**src/rtl/uart_transmitter.sv**
```systemverilog
// 8N1 UART transmitter driven by a valid/ready byte handshake, bit timing from a 16x tick divider.
// Define UART_TX_PARITY_EN to insert an even-parity bit between the data bits and the stop bit.
module uart_transmitter #(
  parameter int CLKS_PER_TICK = 4,
  parameter int OVERSAMPLE    = 16
) (
  input  logic       clk,
  input  logic       rst_n,
  input  logic       ena,
  input  logic [7:0] data_in,
  input  logic       valid_in,
  output logic       ready_out,
  output logic       tx,
  output logic       busy
);

  localparam int TW = (CLKS_PER_TICK > 1) ? $clog2(CLKS_PER_TICK) : 1;

`ifdef UART_TX_PARITY_EN
  typedef enum logic [2:0] {IDLE, START, DATA, PARITY, STOP} state_e;
`else
  typedef enum logic [1:0] {IDLE, START, DATA, STOP} state_e;
`endif

  state_e          state_q, state_d;
  logic            tx_q, tx_d;
  logic            busy_q, busy_d;
  logic [TW-1:0]   tick_cnt_q, tick_cnt_d;
  logic [3:0]      os_cnt_q, os_cnt_d;
  logic [2:0]      bit_idx_q, bit_idx_d;
  logic [7:0]      shift_q, shift_d;
`ifdef UART_TX_PARITY_EN
  logic            par_q, par_d;
`endif

  logic tick_wrap, bit_end, accept;

  assign ready_out = (state_q == IDLE) && ena;
  assign accept    = valid_in && ready_out;
  assign tick_wrap = (tick_cnt_q == TW'(CLKS_PER_TICK - 1));
  assign bit_end   = tick_wrap && (os_cnt_q == 4'(OVERSAMPLE - 1));
  assign tx        = tx_q;
  assign busy      = busy_q;

  always_comb begin
    state_d    = state_q;
    tx_d       = tx_q;
    busy_d     = busy_q;
    tick_cnt_d = tick_cnt_q;
    os_cnt_d   = os_cnt_q;
    bit_idx_d  = bit_idx_q;
    shift_d    = shift_q;
`ifdef UART_TX_PARITY_EN
    par_d      = par_q;
`endif
    // Divider free-runs for the whole frame; ena only gates acceptance.
    if (state_q != IDLE) begin
      tick_cnt_d = tick_wrap ? '0 : tick_cnt_q + TW'(1);
      if (tick_wrap) os_cnt_d = os_cnt_q + 4'd1;
    end
    case (state_q)
      IDLE: if (accept) begin
        state_d    = START;
        tx_d       = 1'b0;
        busy_d     = 1'b1;
        shift_d    = data_in;
        tick_cnt_d = '0;
        os_cnt_d   = '0;
        bit_idx_d  = '0;
`ifdef UART_TX_PARITY_EN
        par_d      = ^data_in;
`endif
      end
      START: if (bit_end) begin
        state_d   = DATA;
        tx_d      = shift_q[0];
        bit_idx_d = '0;
      end
      DATA: if (bit_end) begin
        if (bit_idx_q == 3'd7) begin
`ifdef UART_TX_PARITY_EN
          state_d = PARITY;
          tx_d    = par_q;
`else
          state_d = STOP;
          tx_d    = 1'b1;
`endif
        end else begin
          shift_d   = {1'b0, shift_q[7:1]};
          bit_idx_d = bit_idx_q + 3'd1;
          tx_d      = shift_q[1];
        end
      end
`ifdef UART_TX_PARITY_EN
      PARITY: if (bit_end) begin
        state_d = STOP;
        tx_d    = 1'b1;
      end
`endif
      STOP: if (bit_end) begin
        state_d = IDLE;
        busy_d  = 1'b0;
      end
      default: begin
        state_d = IDLE;
        tx_d    = 1'b1;
        busy_d  = 1'b0;
      end
    endcase
  end

  always_ff @(posedge clk or negedge rst_n) begin
    if (!rst_n) begin
      state_q    <= IDLE;
      tx_q       <= 1'b1;
      busy_q     <= 1'b0;
      tick_cnt_q <= '0;
      os_cnt_q   <= '0;
      bit_idx_q  <= '0;
      shift_q    <= '0;
`ifdef UART_TX_PARITY_EN
      par_q      <= 1'b0;
`endif
    end else begin
      state_q    <= state_d;
      tx_q       <= tx_d;
      busy_q     <= busy_d;
      tick_cnt_q <= tick_cnt_d;
      os_cnt_q   <= os_cnt_d;
      bit_idx_q  <= bit_idx_d;
      shift_q    <= shift_d;
`ifdef UART_TX_PARITY_EN
      par_q      <= par_d;
`endif
    end
  end

endmodule

```
**config.mk**
```make
export PLATFORM = ihp-sg13g2
export DESIGN_NAME = uart_transmitter
export DESIGN_NICKNAME = d
export VERILOG_FILES = /design/src/rtl/uart_transmitter.sv
export SDC_FILE = /design/constraint.sdc
export NUM_CORES = 1
export LEC_CHECK = 0
export BUFFER_PORTS_ARGS = -buffer_cell sg13g2_buf_2
export CAP_MARGIN = 20
export CORE_MARGIN = 20
export CORE_UTILIZATION = 50
export DETAILED_ROUTE_END_ITERATION = 10
export GPL_TIMING_DRIVEN = 0
export PLACE_DENSITY_LB_ADDON = 0.25
export SYNTH_ARGS = -nofsm -noshare
export SYNTH_HDL_FRONTEND = slang
export SYNTH_SLANG_ARGS = --single-unit
```
**constraint.sdc**
```tcl
create_clock -name clk -period 1.2 [get_ports clk]
set_input_delay 0.18 -clock clk [delete_from_list [all_inputs] [get_ports clk]]
set_output_delay 0.18 -clock clk [all_outputs]
set_load 0.02 [all_outputs]
```
Yosys cells after proc, flatten, opt, wreduce, memory -nomap -nowiden
Index checks and enable logic that the tools add are counted.

Bitwise operators: 0. Multiply operators: 0. Mux-type cells: 31. Equality and inequality tests: 12. Div/mod/pow operators: 0. Add/sub/neg operators: 3. Magnitude comparators: 0. Reductions and logical operators: 13. Shifts and indexed selects: 0.

Operators with widths (number): $mux W8 (3); $mux W2 (9); $mux W4 (4); $pmux W8 S2 (1); $mux W3 (4); $ne A2 B2 Y1 const B (6); $reduce_and A5 Y1 (2); $pmux W3 S3 (1); $pmux W2 S4 (1); $reduce_and A4 Y1 (2); $eq A2 B2 Y1 const B (3); $mux W1 (6); $reduce_bool A2 Y1 (3); $add A4 B1 Y4 const B (1); $eq A4 B4 Y1 const B (1); $add A3 B1 Y3 const B (1); $eq A3 B3 Y1 const B (1); $logic_and A1 B1 Y1 (3); $pmux W1 S3 (1); $reduce_and A3 Y1 (1); $reduce_bool A3 Y1 (1); $add A2 B1 Y2 const B (1); $eq A2 B1 Y1 const B (1); $logic_not A2 Y1 (1); $pmux W1 S2 (1).

Latch bits: 0. Memory bits (writable): 0. Input port bits: 12. Flip-flop bits (word level): 21. Output and inout port bits: 3. Memory bits (read-only): 0. Memories: 0.

Logic depth before layout (Yosys ltp)
Word-level depth: 5. Depth in mapped cells: 7. Depth with buffers taken out: 4.

Least setup slack after synthesis
OpenSTA, ideal clock, no wires.

Kind: flip-flop to flip-flop. From: register os_cnt_q[2]. To: register shift_q[1]. Setup slack: 185 ps. Path buffers: 0. Library setup time: 123 ps. Arrival time: 892 ps. Stages on the path, launching flop included: 5. Path through: dfrbpq_1 > nand4_1 > nor3_2 > a21oi_2 > mux2_2.

Cells in the longest elaborated chain, start to end: 4.

Ends and longest elaborated chain: start, declared (RTL line 29) `logic [3:0] os_cnt_q, os_cnt_d;`; start signal, assigned (RTL line 129) `os_cnt_q <= os_cnt_d;`; $eq A4 B4 Y1 (RTL line 41) `assign bit_end = tick_wrap && (os_cnt_q == 4'(OVERSAMPLE - 1));`; $logic_and A1 B1 Y1 (RTL line 41); $ne A2 B2 Y1 (no line); $reduce_and A4 Y1 (no line); end signal, assigned (RTL line 131) `shift_q <= shift_d;`; end, declared (RTL line 31) `logic [7:0] shift_q, shift_d;`.

No other way between the ends. A chain may end at the register's enable or synchronous reset.

Worst setup path after layout
From: register os_cnt_q[0]. To: register shift_q[1].

Same word-level chain as after synthesis.

==> out/summary.log <==
INFO  timing         final-setup-viol-count=0
INFO  routing        number_of_drc_violations_after_detailed_routing=0
INFO  cells_and_area layout_common_cells=sg13g2_buf_2 (24), sg13g2_dfrbpq_1 (21), sg13g2_nor2_1 (14), sg13g2_inv_1 (12), sg13g2_buf_1 (9)
INFO  worst_setup_path critical_path_depth=6
INFO  clocking       numCtsBuffers=5
INFO  clocking       clock_sink_count=21
INFO  global_route   overflow=0
INFO  routing        wl_metal2=1.832mm
INFO  timing         slew_viol_final=0
INFO  pwr            combinationalPowerShare=2.0%
INFO  synth          netlist_instances=115
INFO  clocking       postCtsHoldBufs=0
INFO  pwr            internal_power=1016uW
INFO  synth          post_synth_num_cell_types=28
INFO  synth          postSynthRegisterBits=21
INFO  global_route   grt_start_max_net_pins=9
INFO  die            placementRows=16
INFO  clocking       cts_tree=done
INFO  routing        ant_nets=0
INFO  placed_design  port-buffer-count=14
INFO  synth          avgSynthCellArea=17.91um^2
INFO  timing         fanout_violations=0
INFO  pwr            power.switching=163.8uW
INFO  clocking       clock_tree.buffer_depth=2
INFO  synth          mappedNetlistArea=0.002059mm^2
INFO  cells_and_area area.growth.synth_to_final=15.07%
INFO  worst_setup_path reg2reg_depth=6
INFO  die            floorplan.die.width=104.2um
INFO  pwr            powerDensity=498.0mW/mm^2
INFO  timing         final.min_clock_period=1119ps
INFO  routing        routed_wl=3.425mm
INFO  cells_and_area layout_commonest_cell=sg13g2_buf_2
INFO  synth          ys.warnings.count=1
INFO  cells_and_area final_design_area_no_fill=0.002370mm^2
INFO  die            chipHeight=104.2um
INFO  run            maximum_capacitance_violations=0
INFO  timing         achievable-frequency=893.6MHz
INFO  routing        metal3RoutedLength=1.482mm
INFO  worst_setup_path type_of_element_capturing_the_critical_path=flop
INFO  routing        detailedRoute.firstIterationViolations=63
INFO  worst_hold_path holdCritPathClass=primary input to flop
INFO  timing         max_slew_margin=90.65%
INFO  placed_design  placed_cells=137
INFO  routing        route.vias.total=911
INFO  pwr            power_frac_clock=20.5%
INFO  placed_design  postPlaceCellArea=0.002244mm^2
INFO  cells_and_area drive_gt1_share=26.35%
INFO  worst_setup_path crit_path_top_delay_cell=sg13g2_dfrbpq_1
INFO  worst_setup_path startpoint=os_cnt_q[0]
INFO  die            tap_cells=0
INFO  timing         period_share=93.25%
INFO  worst_setup_path crit-reg2reg-capture=shift_q[1]
INFO  placed_design  dp_hpwl=2.589mm
INFO  pwr            power.switching_fraction=13.89%
INFO  worst_setup_path critical_path.top_delay_family=simple AND/OR/NAND/NOR gates
INFO  routing        drt-pass1-iter-count=4
INFO  clocking       root_buffer=sg13g2_buf_2
INFO  die            design.core.area=0.003861mm^2
INFO  worst_setup_path cp_num_buf_inv=2
INFO  timing         rsz0062_at_grt=no
INFO  cells_and_area nNetsFinal=159
INFO  pwr            leakage=0.1039uW
INFO  pwr            vdd_ir_drop_max=0.003356V
INFO  worst_setup_path startpoint_type=flop
INFO  worst_setup_path worstSetupPathType=flop to flop
INFO  worst_setup_path path_max_fanout=7
INFO  clocking       cts_max_level=2
INFO  routing        viasPerCell=6.155
INFO  routing        metal4_wirelength=100um
INFO  timing         fin_hold_viols=0
INFO  routing        wl_per_cell=23.14um
INFO  pwr            pwr-share-seq=77.5%
INFO  die            pin_count=15
INFO  global_route   vias_in_the_first_global_route=915
INFO  status         run_status=complete, no violations
INFO  cells_and_area diodes=0
INFO  placed_design  gpl.final_weighted_congestion=0.4774
INFO  global_route   grtUsageTotal=4.780%
INFO  synth          sequential_area_share_after_synthesis=49.96%
INFO  die            floorplan.initialDensity=53.34%
INFO  timing         finalClockSkew=7.977ps
INFO  worst_setup_path timing.critical_path.required=1280ps
INFO  clocking       clk_transition_reported_paths=60ps
INFO  worst_setup_path timing.critical_path.cells=nand4_1 > buf_4 > nor3_2 > a21oi_2 > buf_8 > mux2_2
INFO  synth          syn_nets=127
INFO  cells_and_area instances_no_fill=148
INFO  global_route   grt_pass1_wl=5.659mm
INFO  worst_setup_path crit-reg2reg-launch=os_cnt_q[0]
INFO  global_route   antenna_violations_before_repair=0
INFO  worst_setup_path crit_path_end=shift_q[1]
INFO  worst_setup_path setup.reg_to_reg.worst_slack=80ps
INFO  die            die_area=0.01085mm^2
INFO  worst_setup_path arrival=1200ps
INFO  pwr            totalPowerFinal=1180uW
INFO  worst_setup_path critical-path-max-stage-delay=230ps
INFO  timing         max_slew.worst_pin.slew=234.6ps
INFO  clocking       clock_latency=200ps
-- cells in the mapped netlist (all sizes together) --
| cell | count | share of area, % |
|---|---|---|
| dfrbpq | 21 | 50 |
| mux2 | 15 | 14 |
| nor2 | 15 | 5.3 |
| inv | 10 | 2.6 |
| nand2 | 7 | 2.5 |
| nor3 | 6 | 3.0 |
| xnor2 | 6 | 4.2 |
| a221oi | 5 | 3.5 |
| buf | 5 | 1.9 |
| a21oi | 4 | 2.0 |
| nand4 | 3 | 1.6 |
| o21ai | 3 | 1.3 |
| a21o | 2 | 1.2 |
| and3 | 2 | 1.2 |
| or2 | 2 | 0.88 |
| a22oi | 1 | 0.53 |
| and2 | 1 | 0.44 |
| and4 | 1 | 0.70 |
| nand2b | 1 | 0.44 |
| nand3 | 1 | 0.44 |
| nor2b | 1 | 0.44 |
| nor4 | 1 | 0.53 |
| or3 | 1 | 0.62 |
| xor2 | 1 | 0.70 |
-- worst register-to-register path, stage by stage, from the launching register on --
cell             delay (ps)
sg13g2_dfrbpq_1         230
sg13g2_nand4_1          130
sg13g2_buf_4            110
sg13g2_nor3_2           170
sg13g2_a21oi_2          110
sg13g2_buf_8            100
sg13g2_mux2_2           140
-- routing by layer --
metal   share of wire, %  track usage (%)
Metal5              0.29                0
Metal4               2.9                0
Metal3                43            7.602
Metal2                53            12.11
-- state kept, by name, summed over array words and instances (netlist names) --
name and flops:
state_q 2, busy 1, bit_idx_q 3, shift_q 8, os_cnt_q 4, tick_cnt_q 2, tx 1
-- final cells by class --
type | count | area (um^2)
Inverter | 10 | 56.25
Timing Repair Buffer | 26 | 243.1
Fill cell | 212 | 1491
Clock buffer | 5 | 45.36
Sequential cell | 21 | 1029
Clock inverter | 3 | 16.33
Multi-Input combinational cell | 79 | 947.1
Buffer | 4 | 32.66
-- power by group through the flow --
stage | Sequential [uW] | Combinational (uW) | Clock (uW)
after floorplan | 932 | 0.0134 | 0
after global placement | 931 | 20.2 | 0
after detailed placement | 931 | 24.3 | 0
after CTS | 914 | 24.4 | 250
after global routing | 911 | 26.0 | 279
final | 914 | 24.0 | 242
-- timing repair --
action                                  4_1_cts  5_1_grt
setup buffers                                 1        3
hold endpoints to repair                      0        0
endpoints found under the setup margin       17       14
pin swaps                                     2        2
resized for setup                             3        4
-- through the flow --
step | TNS (ps) | hold WS [ps] | setup WS [ps] | utilization [%]
finish | 0 | 230.7 | 80.95 | 61.37
global route | 0 | 218.8 | 3.406 | 61.37
CTS | 0 | 223.6 | 6.219 | 60.39
detailed placement | -496.0 | 303.4 | -76.83 | 58.13
global placement | 0 | 297.5 | 35.79 | 56.63
floorplan | 0 | 277.0 | 184.5 | -
-- cell families (layout without fill, tap and decap cells) --
kind of cell / after synthesis / in the layout / synth area share (%)
buffers and inverters: 15 / 48 / 4.582
muxes: 15 / 15 / 13.83
DFF: 21 / 21 / 49.96
AOI/OAI and AO/OA: 15 / 15 / 8.633
and+or+nand+nor: 42 / 42 / 18.06
xor gates and xnor gates: 7 / 7 / 4.934
-- worst min-delay path by stage --
| stage | cells past startpoint | endpoint | slack (ps) | from |
|---|---|---|---|---|
| after global placement | 2 | busy | 300 | busy |
| final | 3 | shift_q[7] | 230 | valid_in |
| after detailed placement | 2 | busy | 300 | busy |
| after global routing | 3 | shift_q[7] | 220 | valid_in |
| after CTS | 3 | shift_q[7] | 220 | valid_in |
| after floorplan | 0 | bit_idx_q[0] | 280 | rst_n |
(Power assumes the default switching activity.)
